The PDK used here is IHP SG13G2 with a modified .lib file: the timing, capacitance and power values were changed, while the .lef, .gds and wire RC files are unchanged. All results below are for the modified .lib, and differ from what the original PDK gives.

### src/rtl/sched_pkg.sv
// Shared types and default sizing for the round-robin process scheduler.
// Latency: n/a (types and constants only).
// Backpressure: n/a.
package sched_pkg;

  localparam int NPROC_DEF = 4;
  localparam int AW_DEF    = 32;

  // Scheduler control FSM
  typedef enum logic [2:0] {
    IDLE,
    RUN,
    SAVE,
    PICK,
    ISSUE
  } fsm_t;

  // Per-slot lifecycle
  typedef enum logic [1:0] {
    EMPTY,
    READY,
    RUNNING,
    DONE
  } slot_st_t;

endpackage

### src/rtl/sched_rr_arbiter.sv
// Round-robin pick of the next READY slot, starting after cur_i, cur_i itself last.
// Latency: combinational; the result is registered by the scheduler's PICK state.
// Backpressure: none.
// Ports: ready_i (READY vector), cur_i (current slot) -> found_o, grant_o (granted index).
module sched_rr_arbiter
  import sched_pkg::*;
#(
  parameter  int NPROC = NPROC_DEF,
  localparam int SW    = $clog2(NPROC)
) (
  input  logic [NPROC-1:0] ready_i,
  input  logic [SW-1:0]    cur_i,
  output logic             found_o,
  output logic [SW-1:0]    grant_o
);

  logic [SW-1:0] idx;

  // Walk from the farthest candidate (cur_i itself) towards the nearest
  // (cur_i+1) so the nearest READY slot is the last one to overwrite grant_o.
  always_comb begin
    found_o = 1'b0;
    grant_o = '0;
    idx     = '0;
    for (int k = NPROC; k >= 1; k--) begin
      idx = SW'((int'(cur_i) + k) % NPROC);
      if (ready_i[idx]) begin
        found_o = 1'b1;
        grant_o = idx;
      end
    end
  end

endmodule

### src/rtl/process_scheduler.sv
// Round-robin process scheduler: saves the interrupted PC and dispatches the next READY slot.
// Latency: ContextChangeBack rising edge (or load from IDLE) to next_valid pulse is 3 cycles.
// Backpressure: none; next_valid is a one-cycle pulse, loads are accepted in every state.
// Ports: CLK, reset (sync, active-high); ContextChangeBack/EndProcess/savedLine from the PC;
//        load_valid/load_slot/load_addr register a process; next_valid/next_addr/cur_slot
//        dispatch output; idle when nothing is READY or RUNNING.
// Build option SCHED_STATS_EN: per-slot 16-bit saturating dispatch counters read
//        combinationally through stat_slot/stat_count.
module process_scheduler
  import sched_pkg::*;
#(
  parameter  int NPROC = NPROC_DEF,
  parameter  int AW    = AW_DEF,
  localparam int SW    = $clog2(NPROC)
) (
  input  logic          CLK,
  input  logic          reset,
  input  logic          ContextChangeBack,
  input  logic          EndProcess,
  input  logic [AW-1:0] savedLine,
  input  logic          load_valid,
  input  logic [SW-1:0] load_slot,
  input  logic [AW-1:0] load_addr,
`ifdef SCHED_STATS_EN
  input  logic [SW-1:0] stat_slot,
  output logic [15:0]   stat_count,
`endif
  output logic          next_valid,
  output logic [AW-1:0] next_addr,
  output logic [SW-1:0] cur_slot,
  output logic          idle
);

  fsm_t           state_q, state_d;
  logic           ccb_q;
  logic           end_q;
  logic [AW-1:0]  saved_q;
  logic [SW-1:0]  cur_q;
  slot_st_t       st_q [NPROC];
  logic [AW-1:0]  pc_q [NPROC];
  logic           next_valid_q;
  logic [AW-1:0]  next_addr_q;

  logic             ccb_rise;
  logic [NPROC-1:0] ready_vec;
  logic [NPROC-1:0] load_hit;
  logic             arb_found;
  logic [SW-1:0]    arb_grant;

  assign ccb_rise = ContextChangeBack & ~ccb_q;

  // A load only lands on a free slot; a RUNNING slot (including one being
  // saved this cycle) or a READY slot keeps its contents.
  always_comb begin
    ready_vec = '0;
    load_hit  = '0;
    for (int i = 0; i < NPROC; i++) begin
      ready_vec[i] = (st_q[i] == READY);
      load_hit[i]  = load_valid && (load_slot == SW'(i)) &&
                     ((st_q[i] == EMPTY) || (st_q[i] == DONE));
    end
  end

  sched_rr_arbiter #(.NPROC(NPROC)) u_arb (
    .ready_i (ready_vec),
    .cur_i   (cur_q),
    .found_o (arb_found),
    .grant_o (arb_grant)
  );

  always_ff @(posedge CLK) begin
    if (reset) state_q <= IDLE;
    else       state_q <= state_d;
  end

  always_comb begin
    state_d = state_q;
    unique case (state_q)
      IDLE:    if (|ready_vec) state_d = PICK;
      RUN:     if (ccb_rise)   state_d = SAVE;
      SAVE:    state_d = PICK;
      PICK:    state_d = arb_found ? ISSUE : IDLE;
      ISSUE:   state_d = RUN;
      default: state_d = IDLE;
    endcase
  end

  always_ff @(posedge CLK) begin
    if (reset) begin
      ccb_q        <= 1'b0;
      end_q        <= 1'b0;
      saved_q      <= '0;
      cur_q        <= '0;
      next_valid_q <= 1'b0;
      next_addr_q  <= '0;
      for (int i = 0; i < NPROC; i++) begin
        st_q[i] <= EMPTY;
        pc_q[i] <= '0;
      end
    end else begin
      ccb_q        <= ContextChangeBack;
      next_valid_q <= 1'b0;
      // EndProcess and savedLine belong to the edge that ended the quantum.
      if ((state_q == RUN) && ccb_rise) begin
        end_q   <= EndProcess;
        saved_q <= savedLine;
      end
      for (int i = 0; i < NPROC; i++) begin
        if ((state_q == SAVE) && (cur_q == SW'(i))) begin
          if (end_q) begin
            st_q[i] <= DONE;
          end else begin
            st_q[i] <= READY;
            pc_q[i] <= saved_q;
          end
        end else if ((state_q == PICK) && arb_found && (arb_grant == SW'(i))) begin
          st_q[i] <= RUNNING;
        end else if (load_hit[i]) begin
          st_q[i] <= READY;
          pc_q[i] <= load_addr;
        end
      end
      if ((state_q == PICK) && arb_found) cur_q <= arb_grant;
      if (state_q == ISSUE) begin
        next_valid_q <= 1'b1;
        next_addr_q  <= pc_q[cur_q];
      end
    end
  end

`ifdef SCHED_STATS_EN
  logic [15:0] cnt_q [NPROC];

  always_ff @(posedge CLK) begin
    if (reset) begin
      for (int i = 0; i < NPROC; i++) cnt_q[i] <= '0;
    end else begin
      for (int i = 0; i < NPROC; i++) begin
        if (load_hit[i]) begin
          cnt_q[i] <= '0;
        end else if ((state_q == ISSUE) && (cur_q == SW'(i)) && (cnt_q[i] != 16'hFFFF)) begin
          cnt_q[i] <= cnt_q[i] + 16'd1;
        end
      end
    end
  end

  assign stat_count = cnt_q[stat_slot];
`endif

  assign next_valid = next_valid_q;
  assign next_addr  = next_addr_q;
  assign cur_slot   = cur_q;
  assign idle       = (state_q == IDLE);

endmodule

### config.mk
export PLATFORM = ihp-sg13g2
export DESIGN_NAME = process_scheduler
export DESIGN_NICKNAME = d
export VERILOG_FILES = /design/src/rtl/sched_pkg.sv /design/src/rtl/sched_rr_arbiter.sv /design/src/rtl/process_scheduler.sv
export SDC_FILE = /design/constraint.sdc
export NUM_CORES = 1
export LEC_CHECK = 0
export BUFFER_PORTS_ARGS = -buffer_cell sg13g2_buf_2
export CAP_MARGIN = 20
export CORE_ASPECT_RATIO = 0.5
export CORE_UTILIZATION = 52
export CTS_BUF_LIST = sg13g2_buf_2 sg13g2_buf_4 sg13g2_buf_8
export DETAILED_ROUTE_END_ITERATION = 6
export GPL_TIMING_DRIVEN = 0
export LIB_FILES = /design/modified/sg13g2_stdcell_typ_1p20V_25C.lib
export PLACE_DENSITY_LB_ADDON = 0.1
export REMOVE_ABC_BUFFERS = 1
export SYNTH_ARGS = -nofsm -noshare
export SYNTH_HDL_FRONTEND = slang
export SYNTH_SLANG_ARGS = --single-unit
### constraint.sdc
create_clock -name CLK -period 1.98 [get_ports CLK]
set_input_delay 0.198 -clock CLK [delete_from_list [all_inputs] [get_ports CLK]]
set_output_delay 0.198 -clock CLK [all_outputs]
set_load 0.05 [all_outputs]
### ihp-sg13g2_excerpts/config.mk
# From ihp-sg13g2/config.mk (excerpt)
# The design's config.mk overrides what is set with ?=.
export DONT_USE_CELLS += \
sg13g2_lgcp_1 \
sg13g2_sighold \
sg13g2_slgcp_1 \
sg13g2_dfrbp_2
export IO_PLACER_V ?= Metal2
export IO_PLACER_H ?= Metal3
export MIN_ROUTING_LAYER    ?= Metal2
export MAX_ROUTING_LAYER    ?= Metal5
### ihp-sg13g2_excerpts/tech.lef
# From ihp-sg13g2/lef/sg13g2_tech.lef (excerpt)
LAYER Metal1
  TYPE ROUTING ;
  DIRECTION HORIZONTAL ;
  PITCH 0.42 ;
  WIDTH 0.16 ;
END Metal1
LAYER Metal2
  TYPE ROUTING ;
  DIRECTION VERTICAL ;
  PITCH 0.48 ;
  WIDTH 0.20 ;
END Metal2
LAYER Metal3
  TYPE ROUTING ;
  DIRECTION HORIZONTAL ;
  PITCH 0.42 ;
  WIDTH 0.20 ;
END Metal3
LAYER Metal4
  TYPE ROUTING ;
  DIRECTION VERTICAL ;
  PITCH 0.48 ;
  WIDTH 0.20 ;
END Metal4
LAYER Metal5
  TYPE ROUTING ;
  DIRECTION HORIZONTAL ;
  PITCH 0.42 ;
  WIDTH 0.20 ;
END Metal5
# From ihp-sg13g2/lef/sg13g2_stdcell.lef (excerpt)
SITE CoreSite
  CLASS CORE ;
  SIZE 0.48 BY 3.78 ;
END CoreSite
### ihp-sg13g2_excerpts/setRC.tcl
# From ihp-sg13g2/setRC.tcl (excerpt)
# kohm/um and pF/um, for estimates until the routed wires are extracted.
set_layer_rc -layer Metal2 -resistance 2.53519E-03 -capacitance 1.69121E-04
set_layer_rc -layer Metal3 -resistance 1.54329E-03 -capacitance 1.82832E-04
set_layer_rc -layer Metal4 -resistance 6.31424E-04 -capacitance 1.66454E-04
set_layer_rc -layer Metal5 -resistance 6.84051E-04 -capacitance 8.57431E-05
set_wire_rc -signal -resistance 2.07259E-03 -capacitance 1.73072E-04
set_wire_rc -clock -resistance 2.48603E-03 -capacitance 1.44812E-04
### ihp-sg13g2_excerpts/modified/cells.lib
/* Modified .lib (not the original IHP SG13G2 values) */
/* Excerpt of the modified library that the flow read. Cells: for some kinds of gate, the type with
   the most total area after synthesis (run 1). Some cells of the worst setup path after synthesis
   (run 1) are included. Delay tables are given for some arcs of that path, cut to the rows and
   columns near its slews and loads. Further tables are examples, with their first few index points
   only. Everything else is left out. */
/* /design/modified/sg13g2_stdcell_typ_1p20V_25C.lib (modified) */
library (sg13g2_stdcell_typ_1p20V_25C) {
  delay_model : table_lookup;
  capacitive_load_unit (1,pf);
  leakage_power_unit : "1pW";
  time_unit : "1ns";
  voltage_unit : "1V";
  input_threshold_pct_fall : 50;
  input_threshold_pct_rise : 50;
  nom_voltage : 1.2;
  output_threshold_pct_fall : 50;
  output_threshold_pct_rise : 50;
  slew_lower_threshold_pct_fall : 20;
  slew_lower_threshold_pct_rise : 20;
  slew_upper_threshold_pct_fall : 80;
  slew_upper_threshold_pct_rise : 80;
  power_lut_template (POWER_7x7ds1) {
    variable_1 : input_transition_time;
    variable_2 : total_output_net_capacitance;
  }
  lu_table_template (TIMING_DELAY_7x7ds1) {
    variable_1 : input_net_transition;
    variable_2 : total_output_net_capacitance;
  }
  power_lut_template (passive_POWER_7x1ds1) {
    variable_1 : input_transition_time;
  }
  cell (sg13g2_a21oi_1) {
    area : 9.072;
    cell_leakage_power : 182.018;
    pin (Y) {
      direction : "output";
      function : "!((A1*A2)+B1)";
      timing () {
        related_pin : "A1";
        timing_sense : negative_unate;
        timing_type : combinational;
        cell_rise (TIMING_DELAY_7x7ds1) {
          index_1 ("0.0186, 0.0966, 0.174");
          index_2 ("0.001, 0.0234, 0.039");
          values ( \
            "0.050663, 0.192999, 0.290235", \
            "0.0784596, 0.228055, 0.325749", \
            "0.0936755, 0.257528, 0.356465" \
          );
        }
      }
      internal_power () {
        related_pin : "B1";
        rise_power (POWER_7x7ds1) {
          index_1 ("0.0186, 0.0966, 0.174");
          index_2 ("0.001, 0.0234");
          values ( \
            "0.00216068, 0.00259179", \
            "0.00210341, 0.00235201", \
            "0.00225179, 0.00227825" \
          );
        }
      }
    }
    pin (A1) {
      direction : "input";
      capacitance : 0.00358656;
      rise_capacitance : 0.00355324;
      fall_capacitance : 0.00361988;
    }
    pin (A2) {
      direction : "input";
      capacitance : 0.00362889;
      rise_capacitance : 0.00368403;
      fall_capacitance : 0.00357376;
    }
    pin (B1) {
      direction : "input";
      capacitance : 0.00342517;
      rise_capacitance : 0.00350907;
      fall_capacitance : 0.00334127;
    }
  }
  cell (sg13g2_and2_1) {
    area : 9.072;
    cell_leakage_power : 110.088;
    pin (X) {
      direction : "output";
      function : "(A*B)";
      timing () {
        related_pin : "A";
        timing_sense : positive_unate;
        timing_type : combinational;
        cell_rise (TIMING_DELAY_7x7ds1) {
          index_1 ("0.0186, 0.0966");
          index_2 ("0.001, 0.0234");
          values ( \
            "0.0596677, 0.121574", \
            "0.0886385, 0.151421" \
          );
        }
      }
    }
    pin (A) {
      direction : "input";
      capacitance : 0.00300022;
      rise_capacitance : 0.00300236;
      fall_capacitance : 0.00299807;
    }
    pin (B) {
      direction : "input";
      capacitance : 0.00299262;
      rise_capacitance : 0.00305561;
      fall_capacitance : 0.00292963;
    }
  }
  cell (sg13g2_buf_1) {
    area : 7.2576;
    cell_leakage_power : 84.9441;
    pin (X) {
      direction : "output";
      function : "A";
    }
    pin (A) {
      direction : "input";
      capacitance : 0.00262553;
      rise_capacitance : 0.00265957;
      fall_capacitance : 0.0025915;
    }
  }
  cell (sg13g2_buf_2) {
    area : 9.072;
    pin (X) {
      direction : "output";
      function : "A";
      timing () {
        related_pin : "A";
        timing_sense : positive_unate;
        timing_type : combinational;
        cell_rise (TIMING_DELAY_7x7ds1) {
          index_1 ("0.0186, 0.0966, 0.174, 0.3294");
          index_2 ("0.001, 0.0468, 0.078");
          values ( \
            "0.0504615, 0.113582, 0.15297", \
            "0.0841576, 0.148251, 0.187596", \
            "0.10596, 0.171386, 0.210792", \
            "0.137513, 0.206745, 0.245509" \
          );
        }
      }
    }
    pin (A) {
      direction : "input";
      capacitance : 0.00303834;
      rise_capacitance : 0.00308908;
      fall_capacitance : 0.0029876;
    }
  }
  cell (sg13g2_dfrbpq_1) {
    area : 48.9888;
    cell_leakage_power : 393.097;
    pin (Q) {
      direction : "output";
      function : "IQ";
      timing () {
        related_pin : "CLK";
        timing_sense : non_unate;
        timing_type : rising_edge;
        cell_rise (TIMING_DELAY_7x7ds1) {
          index_1 ("0.0186, 0.0966, 0.174");
          index_2 ("0.039, 0.0648");
          values ( \
            "0.362875, 0.461337", \
            "0.415294, 0.513265", \
            "0.450279, 0.548236" \
          );
        }
      }
    }
    pin (CLK) {
      direction : "input";
      capacitance : 0.00227114;
      rise_capacitance : 0.00243487;
      fall_capacitance : 0.00208012;
      internal_power () {
        rise_power (passive_POWER_7x1ds1) {
          index_1 ("0.0186, 0.0966");
          values ( \
            "0.00607574, 0.00586328" \
          );
        }
      }
    }
    pin (D) {
      direction : "input";
      capacitance : 0.00116409;
      rise_capacitance : 0.00115581;
      fall_capacitance : 0.00117237;
    }
    pin (RESET_B) {
      direction : "input";
      capacitance : 0.00417106;
      rise_capacitance : 0.0041792;
      fall_capacitance : 0.00416427;
    }
    ff (IQ,IQN) {
      clear : "RESET_B'";
      clocked_on : "CLK";
      next_state : "D";
    }
  }
  cell (sg13g2_inv_1) {
    area : 5.4432;
    cell_leakage_power : 94.5048;
    pin (Y) {
      direction : "output";
      function : "!(A)";
      timing () {
        related_pin : "A";
        timing_sense : negative_unate;
        timing_type : combinational;
        cell_fall (TIMING_DELAY_7x7ds1) {
          index_1 ("0.0186, 0.0966");
          index_2 ("0.001, 0.0234");
          values ( \
            "0.0236617, 0.0858564", \
            "0.0472242, 0.140241" \
          );
        }
      }
    }
    pin (A) {
      direction : "input";
      capacitance : 0.00275275;
      rise_capacitance : 0.00280243;
      fall_capacitance : 0.00270308;
    }
  }
  cell (sg13g2_mux2_1) {
    area : 18.144;
    pin (X) {
      direction : "output";
      function : "(!S*A0)+(S*A1)";
      timing () {
        related_pin : "A1";
        timing_sense : positive_unate;
        timing_type : combinational;
        cell_fall (TIMING_DELAY_7x7ds1) {
          index_1 ("0.0186, 0.0966, 0.174");
          index_2 ("0.001, 0.0234, 0.039");
          values ( \
            "0.101843, 0.180356, 0.219749", \
            "0.135109, 0.214659, 0.254256", \
            "0.160334, 0.242115, 0.282002" \
          );
        }
      }
    }
    pin (A0) {
      direction : "input";
      capacitance : 0.00266933;
      rise_capacitance : 0.00271009;
      fall_capacitance : 0.00262856;
    }
    pin (A1) {
      direction : "input";
      capacitance : 0.00276923;
      rise_capacitance : 0.00280982;
      fall_capacitance : 0.00272863;
    }
    pin (S) {
      direction : "input";
      capacitance : 0.0048483;
      rise_capacitance : 0.00489273;
      fall_capacitance : 0.00480387;
    }
  }
  cell (sg13g2_mux4_1) {
    area : 38.1024;
    cell_leakage_power : 474.275;
    pin (X) {
      direction : "output";
      function : "(A0*(!S0*!S1))+(A1*(S0*!S1))+(A2*(!S0*S1))+(A3*(S0*S1))";
    }
    pin (A0) {
      direction : "input";
      capacitance : 0.0026711;
      rise_capacitance : 0.00271284;
      fall_capacitance : 0.00262936;
    }
    pin (A1) {
      direction : "input";
      capacitance : 0.00264935;
      rise_capacitance : 0.00268853;
      fall_capacitance : 0.00261018;
    }
    pin (A2) {
      direction : "input";
      capacitance : 0.00266981;
      rise_capacitance : 0.00270989;
      fall_capacitance : 0.00262973;
    }
    pin (A3) {
      direction : "input";
      capacitance : 0.0027291;
      rise_capacitance : 0.00276805;
      fall_capacitance : 0.00269013;
    }
    pin (S0) {
      direction : "input";
      capacitance : 0.00791883;
      rise_capacitance : 0.00943743;
      fall_capacitance : 0.00640022;
    }
    pin (S1) {
      direction : "input";
      capacitance : 0.00481733;
      rise_capacitance : 0.00487037;
      fall_capacitance : 0.00476429;
    }
  }
  cell (sg13g2_nand2_1) {
    area : 7.2576;
    cell_leakage_power : 94.2449;
    pin (Y) {
      direction : "output";
      function : "!(A*B)";
      internal_power () {
        related_pin : "B";
        rise_power (POWER_7x7ds1) {
          index_1 ("0.0186, 0.0966");
          index_2 ("0.001, 0.0234");
          values ( \
            "0.00163043, 0.00175375", \
            "0.00150292, 0.00163996" \
          );
        }
      }
    }
    pin (A) {
      direction : "input";
      capacitance : 0.00328996;
      rise_capacitance : 0.00333751;
      fall_capacitance : 0.00324241;
    }
    pin (B) {
      direction : "input";
      capacitance : 0.00339506;
      rise_capacitance : 0.00352947;
      fall_capacitance : 0.00326063;
    }
  }
  cell (sg13g2_nand4_1) {
    area : 10.8864;
    pin (Y) {
      direction : "output";
      function : "!(A*B*C*D)";
      timing () {
        related_pin : "B";
        timing_sense : negative_unate;
        timing_type : combinational;
        cell_rise (TIMING_DELAY_7x7ds1) {
          index_1 ("0.0186, 0.0966, 0.174");
          index_2 ("0.001, 0.0234");
          values ( \
            "0.030931, 0.0937101", \
            "0.0592881, 0.13679", \
            "0.0750649, 0.171741" \
          );
        }
      }
    }
    pin (A) {
      direction : "input";
      capacitance : 0.00327297;
      rise_capacitance : 0.00330882;
      fall_capacitance : 0.00323712;
    }
    pin (B) {
      direction : "input";
      capacitance : 0.00343179;
      rise_capacitance : 0.00354196;
      fall_capacitance : 0.00332161;
    }
    pin (C) {
      direction : "input";
      capacitance : 0.00345314;
      rise_capacitance : 0.0035778;
      fall_capacitance : 0.00332848;
    }
    pin (D) {
      direction : "input";
      capacitance : 0.00341925;
      rise_capacitance : 0.00355825;
      fall_capacitance : 0.00328026;
    }
  }
  cell (sg13g2_nor2b_1) {
    area : 9.072;
    pin (Y) {
      direction : "output";
      function : "!(A+!B_N)";
      timing () {
        related_pin : "B_N";
        timing_sense : positive_unate;
        timing_type : combinational;
        cell_rise (TIMING_DELAY_7x7ds1) {
          index_1 ("0.0186, 0.0966, 0.174");
          index_2 ("0.001, 0.0234");
          values ( \
            "0.108555, 0.30683", \
            "0.159198, 0.357847", \
            "0.191753, 0.390676" \
          );
        }
      }
    }
    pin (A) {
      direction : "input";
      capacitance : 0.00359588;
      rise_capacitance : 0.00368678;
      fall_capacitance : 0.00350498;
    }
    pin (B_N) {
      direction : "input";
      capacitance : 0.00278709;
      rise_capacitance : 0.00282424;
      fall_capacitance : 0.00274996;
    }
  }
  cell (sg13g2_nor3_1) {
    area : 9.072;
    cell_leakage_power : 159.741;
    pin (Y) {
      direction : "output";
      function : "!(A+B+C)";
    }
    pin (A) {
      direction : "input";
      capacitance : 0.00370351;
      rise_capacitance : 0.00365326;
      fall_capacitance : 0.00375374;
    }
    pin (B) {
      direction : "input";
      capacitance : 0.00371738;
      rise_capacitance : 0.00370556;
      fall_capacitance : 0.00372921;
    }
    pin (C) {
      direction : "input";
      capacitance : 0.00356547;
      rise_capacitance : 0.0036607;
      fall_capacitance : 0.00347025;
    }
  }
  cell (sg13g2_o21ai_1) {
    area : 9.072;
    cell_leakage_power : 148.169;
    pin (Y) {
      direction : "output";
      function : "!((A1+A2)*B1)";
      timing () {
        related_pin : "A1";
        timing_sense : negative_unate;
        timing_type : combinational;
        cell_rise (TIMING_DELAY_7x7ds1) {
          index_1 ("0.0186, 0.0966");
          index_2 ("0.001, 0.0234");
          values ( \
            "0.0588205, 0.196792", \
            "0.0839065, 0.225308" \
          );
        }
      }
    }
    pin (A1) {
      direction : "input";
      capacitance : 0.00286582;
      rise_capacitance : 0.00294455;
      fall_capacitance : 0.00278708;
    }
    pin (A2) {
      direction : "input";
      capacitance : 0.00283951;
      rise_capacitance : 0.00299841;
      fall_capacitance : 0.00268061;
    }
    pin (B1) {
      direction : "input";
      capacitance : 0.00272819;
      rise_capacitance : 0.00280468;
      fall_capacitance : 0.00265169;
    }
  }
  cell (sg13g2_or2_1) {
    area : 9.072;
    cell_leakage_power : 144.768;
    pin (X) {
      direction : "output";
      function : "(A+B)";
      timing () {
        related_pin : "A";
        timing_sense : positive_unate;
        timing_type : combinational;
        cell_rise (TIMING_DELAY_7x7ds1) {
          index_1 ("0.0186, 0.0966, 0.174");
          index_2 ("0.001, 0.0234");
          values ( \
            "0.0518574, 0.112554", \
            "0.086048, 0.147226", \
            "0.108097, 0.170075" \
          );
        }
      }
    }
    pin (A) {
      direction : "input";
      capacitance : 0.00212313;
      rise_capacitance : 0.002115;
      fall_capacitance : 0.00213124;
    }
    pin (B) {
      direction : "input";
      capacitance : 0.00197552;
      rise_capacitance : 0.00202011;
      fall_capacitance : 0.00193093;
    }
  }
  cell (sg13g2_tiehi) {
    area : 7.2576;
    cell_leakage_power : 80.1312;
    pin (L_HI) {
      direction : "output";
      function : "1";
    }
  }
  cell (sg13g2_xnor2_1) {
    area : 14.5152;
    cell_leakage_power : 303.837;
    pin (Y) {
      direction : "output";
      function : "!(A^B)";
      timing () {
        related_pin : "A";
        timing_sense : non_unate;
        timing_type : combinational;
        cell_rise (TIMING_DELAY_7x7ds1) {
          index_1 ("0.0186, 0.0966, 0.174");
          index_2 ("0.001, 0.0234");
          values ( \
            "0.0511323, 0.17523", \
            "0.0770215, 0.205468", \
            "0.0931044, 0.231585" \
          );
        }
      }
    }
    pin (A) {
      direction : "input";
      capacitance : 0.00550935;
      rise_capacitance : 0.00554188;
      fall_capacitance : 0.00547683;
    }
    pin (B) {
      direction : "input";
      capacitance : 0.00498654;
      rise_capacitance : 0.00500742;
      fall_capacitance : 0.00496567;
    }
  }
}
(results with the modified .lib)
After elaboration in Yosys (flattened, before gate mapping)
Memories as Yosys holds them, arrays and structs flattened. A register that Yosys moved wholly into a read port is not among the register bits.
Index checks and enable logic that the tools add are counted.
- input port bits: 71
- logic and storage cells: 206
- RAM bits: 136
- bits in registers: 40
- memories kept: 2
- memories (name ; words ; bits a word ; read ports ; clocked after memory_dff ; wr ports ; line ; source):
    pc_q ; 4 ; 32 ; 1 ; 1 ; 4 ; process_scheduler.sv:40 ; logic [AW-1:0] pc_q [NPROC];
    st_q ; 4 ; 2 ; 4 ; 0 ; 4 ; process_scheduler.sv:39 ; slot_st_t st_q [NPROC];
- equal/unequal tests: 23
- reductions and logical operators: 32
- bitwise logic cells: 26
- add/subtract/negate cells: 4
- multiplexer cells: 109
- order comparisons: 4
- operators by type and width (operator ; count):
    two-way mux 32 bit ; 8
    two-way mux 1 bit ; 73
    two-way mux 2 bit ; 20
    OR 1 bit ; 24
    equality test 2 bit (second input constant) ; 10
    logical AND 1 bit ; 18
    case mux 3 bit (5 select lines) ; 1
    equality test 2 x 1 -> 1 bit (second input constant) ; 7
    logical NOT 2 bit ; 7
    < comparator 2 x 3 -> 1 bit (second input constant) ; 4
    two-way mux 3 bit ; 3
    binary-select mux 1 bit (select 2 bit) ; 4
    equality test 3 x 2 -> 1 bit (second input constant) ; 2
    adder 2 x 1 -> 2 bit (second input constant) ; 2
    adder 2 bit (second input constant) ; 2
    logical OR 1 bit ; 4
    OR reduction 4 bit ; 1
    equality test 3 x 1 -> 1 bit (second input constant) ; 1
    equality test 3 bit (second input constant) ; 1
    logical NOT 3 bit ; 1
    inequality test 2 x 1 -> 1 bit (second input constant) ; 1
    inequality test 2 bit (second input constant) ; 1
    AND reduction 2 bit ; 1
    AND 1 bit ; 1
    NOT 1 bit ; 1

Depth between registers and ports, before layout
Gate-level depths: netlist (run 1).
- depth after elaboration: 15
- gate-level depth with buffers: 10
- mapped depth without buffers: 5

Modules after synthesis
Synthesis (run 1) repeated with hierarchy kept, for this count alone.
- cells, all modules: 1081
- area total of the unflattened synthesis: 20041.8 um^2
- modules (own cells, without submodules) (module ; sequential area each (um^2) ; instances ; cells an instance ; area an instance (um^2)):
    process_scheduler ; 10189.7 ; 1 ; 1066 ; 19880.3
    sched_rr_arbiter ; 0.0 ; 1 ; 15 ; 161.4

Worst setup path after synthesis (run 1)
OpenSTA, ideal clock, no wires.
- path type: reg2reg
- start point: register cur_q[1] (netlist: cur_slot[1])
- end point: memory pc_q[1][23] in the netlist's numbering
- library setup time: 0.167 ns
- buffers on the path: 3
- cell stages (with the launch flop): 9
- path slack: 0.382 ns
- required time: 1.813 ns
- arrival time: 1.430 ns
- cell sequence: dfrbpq_1 > buf_2 > inv_1 > nand4_1 > nor2b_1 > buf_4 > buf_2 > mux2_1 > mux2_1
- RTL lines (item ; line ; source):
    start: declaration ; process_scheduler.sv:38 ; logic [SW-1:0] cur_q;
    start signal: assignment ; process_scheduler.sv:123 ; if ((state_q == PICK) && arb_found) cur_q <= arb_grant;
    end: declaration ; process_scheduler.sv:40 ;

The excerpt's cells in the synthesized netlist (run 1)
- instances and area (cell ; count ; area of all instances (um^2)):
    dfrbpq_1 ; 208 ; 10189.7
    a21oi_1 ; 178 ; 1614.8
    nand2_1 ; 169 ; 1226.5
    mux4_1 ; 32 ; 1219.3
    mux2_1 ; 65 ; 1179.4
    o21ai_1 ; 73 ; 662.3
    nor3_1 ; 66 ; 598.8
    inv_1 ; 105 ; 571.5
    buf_1 ; 55 ; 399.2
    nor2b_1 ; 43 ; 390.1
    buf_2 ; 26 ; 235.9
    or2_1 ; 7 ; 63.5
    nand4_1 ; 4 ; 43.5
    and2_1 ; 4 ; 36.3
    xnor2_1 ; 2 ; 29.0
    tiehi ; 1 ; 7.3
    types not in the excerpt (14) ; 131 ; 1408.5
    all cells ; 1169 ; 19875.4

Slew, load and delay along the worst setup path after synthesis (run 1)
OpenSTA, ideal clock, no wires.
- path type: reg2reg
- clock arrival at the launching flip-flop: 0.0000 ns
- arc by arc (cell ; timing arc ; edge in and out ; input transition (ns) ; fanout ; output load (pF) ; cell delay (ns) ; output arrival (ns)):
    dfrbpq_1 ; CLK to Q ; rise to rise ; 0.0000 ; 2 ; 0.0531 ; 0.4042 ; 0.4042
    buf_2 ; A to X ; rise to rise ; 0.3042 ; 5 ; 0.0157 ; 0.1544 ; 0.5586
    inv_1 ; A to Y ; rise to fall ; 0.0486 ; 3 ; 0.0094 ; 0.0603 ; 0.6190
    nand4_1 ; B to Y ; fall to rise ; 0.0476 ; 4 ; 0.0138 ; 0.0804 ; 0.6994
    nor2b_1 ; B_N to Y ; rise to rise ; 0.0849 ; 1 ; 0.0045 ; 0.1824 ; 0.8818
    buf_4 ; A to X ; rise to rise ; 0.1110 ; 7 ; 0.0287 ; 0.1271 ; 1.0089
    buf_2 ; A to X ; rise to rise ; 0.0439 ; 10 ; 0.0475 ; 0.1258 ; 1.1346
    mux2_1 ; S to X ; rise to fall ; 0.0952 ; 1 ; 0.0027 ; 0.1853 ; 1.3199
    mux2_1 ; A1 to X ; fall to fall ; 0.0375 ; 1 ; 0.0012 ; 0.1105 ; 1.4304
- arrival time: 1.4304 ns
- required time: 1.8126 ns
- path slack: 0.3822 ns

(results with the modified .lib)
==> run_results.csv, run 1 <==
group,metric,value,unit
worst_setup_path,cp-end-kind,"flip-flop",
detailed_routing,vias_per_cell,5.871,
timing,tightest_slew,425.1,ps
worst_hold_path,hold_class,"in -> reg",
clock_tree,root_buffer,"buf_8",
worst_setup_path,reg2regPathDepth,8,
pwr,clockPowerShare,0.290,
detailed_routing,drcViolationCount,0,
pwr,power.internal,4.360,mW
logic_synthesis,ys_ff_latch,208,
worst_setup_path,crit_type,"reg -> reg",
worst_setup_path,worstPathRequired,2050,ps
logic_synthesis,yosysSeqAreaShare,0.5127,
finish,seq_area,10190,µm²
pwr,pwr-share-comb,0.152,
detailed_routing,first_pass_iters,5,
pwr,swShare,0.2838,
finish,areaGrowthSynthToFinish,18.21,%
detailed_routing,wirelength,45.68,mm
timing,holdWs,129.3,ps
finish,fillers,1975,
grt,antenna_found_initial,0,
timing,drv_fanout,0,
logic_synthesis,yosysUniqueCellTypes,30,
die,die_w,311.5,µm
timing,max_slew_margin,0.8305,
detailed_routing,drt-initial-drc-count,546,
clock_tree,clkLatencyLatePin,250,ps
die,tapCellCount,0,
timing,skew,12.19,ps
detailed_routing,vias,9188,
grt,grt_util_all_layers,0.1099,
die,dieArea,53970,µm²
place,dp_slack,-1297,ps
worst_setup_path,r2r_start,"state_q[2]",
finish,fin_nets,1636,
worst_setup_path,cp.arrival,1940,ps
timing,final.setup.tns,0,ps
timing,setup_violations,0,
finish,final_common_cell,"tiehi",
worst_setup_path,start_kind,"flip-flop",
logic_synthesis,syn_inst,1169,
outcome,status,"finished, final reports clean",
timing,maxSlewViolCount,0,
worst_hold_path,hold_end,"pc_q[0][15]",
worst_hold_path,hold_path_depth,3,
worst_setup_path,reg2reg_to,"pc_q[1][27]",
finish,multi_input_area,8246,µm²
logic_synthesis,netlist_top_cells_area,"dfrbpq_1 (51%), a21oi_1 (8.1%), nand2_1 (6.2%)",
clock_tree,cts_tree,"done",
clock_tree,cts.sinks,208,
worst_hold_path,hold_path_startpoint,"load_addr[15]",
place,gp_congestion,0.4625,
pwr,power.switching,1.728,mW
timing,finalHoldViolations,0,
place,hpwl,33.96,mm
detailed_routing,postRouteAntennaNets,0,
clock_tree,cts_max_level,2,
clock_tree,cts_buffers,31,
pwr,p_leak,1240,nW
pwr,power.share.sequential,0.558,
finish,most-common-layout-cells,"tiehi (208), dfrbpq_1 (207), a21oi_1 (178)",
run,cap_violations,0,
logic_synthesis,synth_area,19880,µm²
timing,min_period_over_period,0.9448,
die,io_pins,107,
logic_synthesis,synth.largest_area_cell,"dfrbpq_1",
pwr,p_per_area,259.2,nW/µm²
grt,first_global_vias,9346,
logic_synthesis,yosysTopAreaCellShare,0.5127,
grt,grt_max_degree,9,
timing,finalWorstSetupSlack,109.3,ps
place,io_buffers,106,
timing,period_minus_slack,1871,ps
worst_setup_path,cp_max_fo,8,
grt,grt_pass1_wl,69.45,mm
die,initial_utilization,0.5292,
die,die_h,173.2,µm
clock_tree,clockBufferDepth,3,
logic_synthesis,avgSynthCellArea,17.00,µm²
die,row_count,36,
die,coreArea,37560,µm²
timing,fmax,534.5,MHz
logic_synthesis,yosys_warnings,1,
clock_tree,path_clk_slew,30,ps
worst_setup_path,r2r_setup_slack,110,ps
finish,drive_above_1_share,0.1355,
detailed_routing,routedWlPerCell,29.19,µm
grt,overflow,0,
finish,n_antenna_cell,0,
pwr,peakVddDrop,13.15,mV
[registers in the layout, summed over array words and instances (netlist names)]
| register | flops |
|---|---|
| state_q | 3 |
| saved_q | 32 |
| end_q | 1 |
| next_valid | 1 |
| next_addr | 32 |
| cur_slot | 2 |
| pc_q | 128 |
| st_q | 8 |
| ccb_q | 1 |
[Yosys cell counts (all sizes together)]
| library cell | n |
|---|---|
| dfrbpq | 208 |
| a21oi | 178 |
| nand2 | 169 |
| inv | 105 |
| buf | 97 |
| o21ai | 73 |
| nor3 | 67 |
| mux2 | 65 |
| nor2 | 48 |
| nor2b | 45 |
| a22oi | 35 |
| mux4 | 32 |
| nand2b | 11 |
| or2 | 7 |
| nor4 | 6 |
| a21o | 4 |
| and2 | 4 |
| nand4 | 4 |
| nand3 | 3 |
| nand3b | 3 |
| a221oi | 2 |
| xnor2 | 2 |
| tiehi | 1 |
[worst max path at each step]
| stage | from | to | slack [ps] | cells past startpoint |
|---|---|---|---|---|
| 2_1_floorplan | cur_slot[1] | pc_q[2][0] | -5170 | 4 |
| 3_3_place_gp | cur_slot[1] | pc_q[2][19] | -9530 | 4 |
| 3_5_place_dp | reset | pc_q[3][13] | -1300 | 15 |
| 4_1_cts | state_q[0] | saved_q[11] | 4 | 8 |
| 5_1_grt | state_q[1] | pc_q[2][7] | -5 | 11 |
| 6_report | state_q[2] | pc_q[1][27] | 110 | 8 |
[cells by family after synthesis]
group | share of synthesized area
multiplexers | 0.1207
AND/OR/NAND/NOR | 0.1525
XOR/XNOR | 0.001461
AO/OA/AOI/OAI | 0.1377
buffers and inverters | 0.07467
other | 0.0003652
flip-flops | 0.5127
[power by group through the flow]
stage | clock network, mW | registers (mW) | logic (mW)
after floorplan | 0 | 3.42 | 0.541
after global placement | 0 | 3.45 | 0.814
after detailed placement | 0 | 3.42 | 0.883
after CTS | 1.78 | 3.39 | 0.905
after global routing | 1.94 | 3.41 | 1.03
final | 1.77 | 3.40 | 0.924
[timing repair]
| action | CTS | global route |
|---|---|---|
| resized for setup | 49 | 23 |
| setup buffers | 14 | 0 |
| hold buffers | 0 | 0 |
| pin swaps | 9 | 2 |
| gates cloned | 0 | 0 |
| endpoints found under the setup margin | 146 | 119 |
[metal layers]
layer   track usage  wire length, µm  part of all wire  up-vias
Metal1            -                -                 -     4750
Metal2       0.2751            24050              0.53     4177
Metal3       0.1741            20090              0.44      261
Metal4     0.001187             1545             0.034        0
Metal5            0                0                 0        -
[final cells by class]
type | count | share of cell area
sequential | 208 | 0.4337
multi-input combinational | 758 | 0.3510
timing repair buffer | 253 | 0.09359
tie | 208 | 0.06425
clock buffer | 33 | 0.03313
inverter | 105 | 0.02432
[metrics by stage]
step	util	cell area (µm²)	cells	total power, mW
6_report	0.6256	23500	1565	6.089
3_5_place_dp	0.5976	22440	1525	4.306
3_3_place_gp	0.5705	21430	1385	4.261
4_1_cts	0.6245	23450	1568	6.083
5_1_grt	0.6256	23500	1565	6.375
2_1_floorplan	-	20470	1279	3.957
[worst max-delay path, cell delays in order (launching register included)]
cell	delay (ps)
dfrbpq_1	240
buf_1	160
nor2_2	190
nand4_1	200
nor2b_2	210
buf_2	140
or2_2	230
buf_2	170
mux2_1	170
Note: power is estimated with default switching activity, not from simulation.
==> run 2, diff against run 1 <==
CORE_MARGIN = 20   (was unset)
PLACE_DENSITY_LB_ADDON = 0.08   (was 0.1)
(results with the modified .lib)
==> run 2 against run 1 <==
Effect of this change: highest routed layer unchanged; die area grew 4.5%; sequential power is essentially flat; design area grew 0.82%; critical path type unchanged; total power grew 0.37%.
==> run_results.csv, run 2 (synthesis gave the netlist of run 1 again) <==
group,metric,value,unit
pwr,swShare,0.2862,
pwr,peakVddDrop,5.580,mV
worst_hold_path,hold_class,"in -> reg",
die,initial_utilization,0.5443,
detailed_routing,wirelength,46.98,mm
clock_tree,path_clk_slew,30,ps
worst_setup_path,r2r_setup_slack,100,ps
detailed_routing,metal2_length,25.04,mm
pwr,pwr-share-comb,0.151,
finish,final_cell_area,23690,µm²
detailed_routing,top_layer,"Metal4",
worst_setup_path,crit_type,"reg -> reg",
timing,fmax,531.5,MHz
finish,n_antenna_cell,0,
detailed_routing,vias_per_cell,5.893,
grt,first_global_vias,9212,
timing,holdWs,131.5,ps
pwr,power.switching,1.749,mW
detailed_routing,routedWlPerCell,29.83,µm
worst_hold_path,hold_path_depth,3,
place,hpwl,34.55,mm
worst_setup_path,worstSetupStartpoint,"state_q[0]",
die,io_pins,107,
place,placed_cell_area,22420,µm²
place,io_buffers,106,
timing,period_minus_slack,1881,ps
clock_tree,clkLatencyLatePin,250,ps
grt,grt_pass1_wl,69.24,mm
grt,overflow,0,
finish,most-common-layout-cells,"tiehi (208), dfrbpq_1 (206), a21oi_1 (178)",
pwr,clockPowerShare,0.293,
timing,max_slew_margin,0.8306,
die,dieArea,56410,µm²
worst_setup_path,cp_max_fo,8,
detailed_routing,drt-initial-drc-count,541,
worst_setup_path,cp-end-kind,"flip-flop",
pwr,power.share.sequential,0.556,
finish,drive_above_1_share,0.1371,
grt,antenna_found_initial,0,
timing,drv_fanout,0,
die,coreArea,36510,µm²
timing,finalHoldViolations,0,
detailed_routing,drcViolationCount,0,
die,die_h,178.2,µm
die,die_w,316.5,µm
worst_setup_path,reg2regPathDepth,12,
finish,fin_nets,1646,
clock_tree,cts_buffers,31,
worst_setup_path,reg2reg_to,"pc_q[1][15]",
die,row_count,35,
place,gp_congestion,0.4838,
worst_setup_path,r2r_start,"state_q[0]",
pwr,p_leak,1145,nW
timing,tightest_slew,424.7,ps
clock_tree,cts_tree,"done",
detailed_routing,first_pass_iters,4,
worst_hold_path,hold_path_startpoint,"load_addr[13]",
finish,largest_reg_flops,128,
pwr,power.internal,4.362,mW
timing,skew,11.74,ps
run,cap_violations,0,
grt,grt_max_degree,9,
timing,maxSlewViolCount,0,
grt,grt_util_all_layers,0.1070,
finish,regMostFlops,"pc_q",
worst_hold_path,hold_end,"pc_q[0][13]",
clock_tree,cts.sinks,208,
detailed_routing,postRouteAntennaNets,0,
worst_setup_path,cp.arrival,1960,ps
timing,min_period_over_period,0.9502,
timing,rsz0062_at_grt,"no",
detailed_routing,wl_metal3,20.18,mm
clock_tree,cts_hold_buf,0,
detailed_routing,wl_metal4,1.765,mm
clock_tree,clockBufferDepth,3,
clock_tree,cts_max_level,2,
finish,final_common_cell,"tiehi",
worst_setup_path,start_kind,"flip-flop",
pwr,p_per_area,258.0,nW/µm²
die,tapCellCount,0,
finish,areaGrowthSynthToFinish,19.18,%
clock_tree,root_buffer,"buf_8",
timing,setup_violations,0,
worst_setup_path,worstPathRequired,2060,ps
detailed_routing,vias,9281,
outcome,status,"finished, final reports clean",
[run 2: changes by cell type in the layout (fill, tap and decap cells not counted), sizes merged]
| cell | before | now |
|---|---|---|
| buf | 286 | 296 |
[run 2: per-layer routing]
layer / vias up / GRT usage
Metal1: 4775 / -
Metal2: 4234 / 0.2677
Metal3: 272 / 0.1697
Metal4: 0 / 0.001232
Metal5: - / 0
[run 2: worst max-delay path, cell delays in order (launching register included)]
cell and delay (ps):
dfrbpq_1 240, buf_1 140, nor2_2 150, nand4_1 140
buf_2 100, nor2b_2 130, buf_4 90, buf_8 90
buf_8 90, or2_2 180, buf_8 120, buf_8 90
mux2_1 150
[run 2: metrics by stage]
stage / power (mW) / std cells / worst slack [ps] / utilization / setup TNS (ps)
after floorplan: 3.957 / 1279 / -5171 / - / -415250
after global placement: 4.255 / 1385 / -9663 / 0.5868 / -852000
after CTS: 6.092 / 1565 / 8.817 / 0.6432 / 0
final: 6.112 / 1575 / 98.54 / 0.6487 / 0
after global routing: 6.360 / 1575 / 6.124 / 0.6487 / 0
after detailed placement: 4.300 / 1522 / -1523 / 0.6141 / -110810
[run 2: timing repair]
item	in CTS	in global routing
setup buffers	14	10
pin swaps	11	7
setup endpoints to repair	131	99
resized for setup	63	28
[run 2: power by group through the flow]
stage,sequential (mW),combinational [mW],clock (mW)
after global placement,3.45,0.808,0
after global routing,3.41,1.01,1.93
final,3.40,0.922,1.79
after detailed placement,3.42,0.876,0
after floorplan,3.42,0.541,0
after CTS,3.40,0.892,1.80
[run 2: how the worst max path moves through the flow]
stage	slack, ps	end	cells past startpoint
6_report	100	pc_q[1][15]	12
5_1_grt	6	pc_q[0][24]	9
2_1_floorplan	-5170	pc_q[2][0]	4
3_3_place_gp	-9660	pc_q[2][4]	4
3_5_place_dp	-1520	pc_q[1][15]	16
4_1_cts	9	pc_q[1][15]	14
[run 2: cell type report]
cell class / instances / area [µm²]
clock buffers: 33 / 778.4
inverters: 105 / 571.5
flip-flops and latches: 208 / 10190
repair buffers: 263 / 2390
tie cells: 208 / 1510
multi-input cells: 758 / 8246
fillers: 1885 / 12830
==> run 3, diff against run 2 <==
SKIP_CTS_REPAIR_TIMING = 1   (was unset)
clock period = 1.91 ns   (was 1.98 ns; I/O delays follow)
(results with the modified .lib)
==> run 3 against run 2 <==
Effect of this change: combinational power rose by 3.7%; sequential share of layout area decreased by 0.072 points; clock power grew 3%; largest cell class unchanged; clock-buffer cell count unchanged; hold slack got worse by 4.0 ps; cell count down 0.25%; sequential cell count unchanged; utilization up 0.11 points; non-clock buffer count down 4; via count about the same; sequential power increased by 4%; global-route usage is 0.12 points lower.
==> run_results.csv, run 3 (synthesis gave the netlist of run 1 again) <==
group,metric,value,unit
outcome,status,"finished, final reports clean",
worst_hold_path,hold_class,"in -> reg",
clock_tree,root_buffer,"buf_8",
worst_setup_path,path_buf_inv,7,
finish,final_common_cell,"tiehi",
timing,min_period_over_period,0.9923,
finish,fillers,1874,
die,coreArea,36510,µm²
clock_tree,path_clk_slew,30,ps
detailed_routing,vias,9288,
worst_setup_path,r2r_setup_slack,10,ps
clock_tree,clockBufferDepth,3,
worst_setup_path,reg2reg_to,"pc_q[1][15]",
finish,most-common-layout-cells,"tiehi (208), dfrbpq_1 (206), a21oi_1 (178)",
detailed_routing,wirelength,46.79,mm
worst_setup_path,slowest_delay,240,ps
detailed_routing,drcViolationCount,0,
grt,antenna_found_initial,0,
grt,grt_util_all_layers,0.1058,
worst_setup_path,cp_cell_sequence,"buf_2 -> nor2_2 -> nand4_1 -> buf_2 -> nor2b_2 -> buf_4 -> buf_8 -> buf_8 -> or2_2 -> buf_8 -> buf_8 -> mux2_1",
clock_tree,cts.sinks,208,
pwr,p_per_area,266.8,nW/µm²
worst_setup_path,path_depth,12,
worst_setup_path,worstSetupStartpoint,"state_q[0]",
die,initial_utilization,0.5443,
worst_setup_path,worstPathRequired,1990,ps
timing,skew,9.530,ps
timing,fmax,527.6,MHz
timing,finalHoldViolations,0,
worst_setup_path,r2r_start,"state_q[0]",
worst_setup_path,crit_family,"buffers and inverters",
finish,fin_nets,1642,
detailed_routing,vias_per_cell,5.912,
pwr,p_leak,1144,nW
worst_setup_path,reg2regPathDepth,12,
die,die_h,178.2,µm
die,dieArea,56410,µm²
timing,period_minus_slack,1895,ps
worst_setup_path,start_kind,"flip-flop",
clock_tree,cts_tree,"done",
timing,finalWorstSetupSlack,14.73,ps
die,io_pins,107,
timing,setup_violations,0,
die,row_count,35,
finish,n_antenna_cell,0,
clock_tree,clkLatencyLatePin,250,ps
timing,max_slew_margin,0.8271,
finish,multi_input_area,8265,µm²
finish,areaGrowthSynthToFinish,19.38,%
finish,drive_above_1_share,0.1432,
grt,overflow,0,
die,tapCellCount,0,
worst_setup_path,cp.arrival,1970,ps
timing,tightest_slew,433.4,ps
grt,grt_max_degree,9,
clock_tree,cts_buffers,31,
place,hpwl,34.55,mm
place,dp_slack,-1586,ps
place,io_buffers,106,
detailed_routing,drt-initial-drc-count,507,
detailed_routing,routedWlPerCell,29.78,µm
timing,holdWs,127.5,ps
timing,drv_fanout,0,
finish,seq_area,10190,µm²
timing,maxSlewViolCount,0,
die,die_w,316.5,µm
worst_setup_path,crit_type,"reg -> reg",
grt,first_global_vias,9137,
worst_setup_path,timing.critical_path.mode_cell,"buf_8",
finish,regMostFlops,"pc_q",
place,gp_congestion,0.4838,
worst_setup_path,cp_max_fo,8,
run,cap_violations,0,
finish,largest_reg_flops,128,
grt,grt_pass1_wl,68.39,mm
worst_setup_path,cpMaxStageDelayCell,"dfrbpq_1",
detailed_routing,first_pass_iters,4,
worst_setup_path,endpoint,"pc_q[1][15]",
worst_setup_path,cp-end-kind,"flip-flop",
clock_tree,cts_max_level,2,
detailed_routing,postRouteAntennaNets,0,
pwr,peakVddDrop,5.746,mV
run 3: worst min-delay path by stage:
stage / from / endpoint / slack (ps) / depth (start not counted)
global route: savedLine[21] / saved_q[21] / 100 / 3
floorplan: reset / cur_slot[0] / 260 / 1
detailed placement: pc_q[3][19] / pc_q[3][19] / 370 / 2
global placement: pc_q[3][25] / pc_q[3][25] / 360 / 2
finish: savedLine[21] / saved_q[21] / 130 / 3
CTS: savedLine[21] / saved_q[21] / 110 / 3
run 3: cell type report:
type                       instances  share of cell area
inverter                         105             0.02416
tie                              208             0.06362
timing repair buffer             259              0.1015
clock buffer                      33             0.03280
sequential                       208              0.4296
multi-input combinational        758              0.3483
run 3: worst register-to-register path, stage delays in order (launching register included):
cell	delay, ps
dfrbpq_1	240
buf_2	110
nor2_2	150
nand4_1	150
buf_2	120
nor2b_2	130
buf_4	80
buf_8	90
buf_8	90
or2_2	190
buf_8	120
buf_8	90
mux2_1	150
run 3: metrics by stage:
step | instances | power (mW) | util | setup TNS (ps) | instance area (µm²)
2_1_floorplan | 1279 | 4.102 | - | -427150 | 20470
3_3_place_gp | 1385 | 4.411 | 0.5868 | -866650 | 21430
3_5_place_dp | 1522 | 4.458 | 0.6141 | -119800 | 22420
4_1_cts | 1555 | 6.303 | 0.6354 | -99710 | 23200
5_1_grt | 1571 | 6.595 | 0.6498 | -905.6 | 23730
6_report | 1571 | 6.331 | 0.6498 | 0 | 23730
run 3: routing by layer:
metal / vias up / wire length [µm] / global-route usage
Metal5: - / 0 / 0
Metal4: 0 / 1677 / 0.0001539
Metal3: 295 / 20010 / 0.1683
Metal2: 4229 / 25100 / 0.2650
Metal1: 4764 / - / -
run 3: where the power goes:
part	switching, mW	internal (mW)
clock	1.06	0.789
combinational	0.632	0.324
sequential	0.112	3.41
total	1.80	4.53
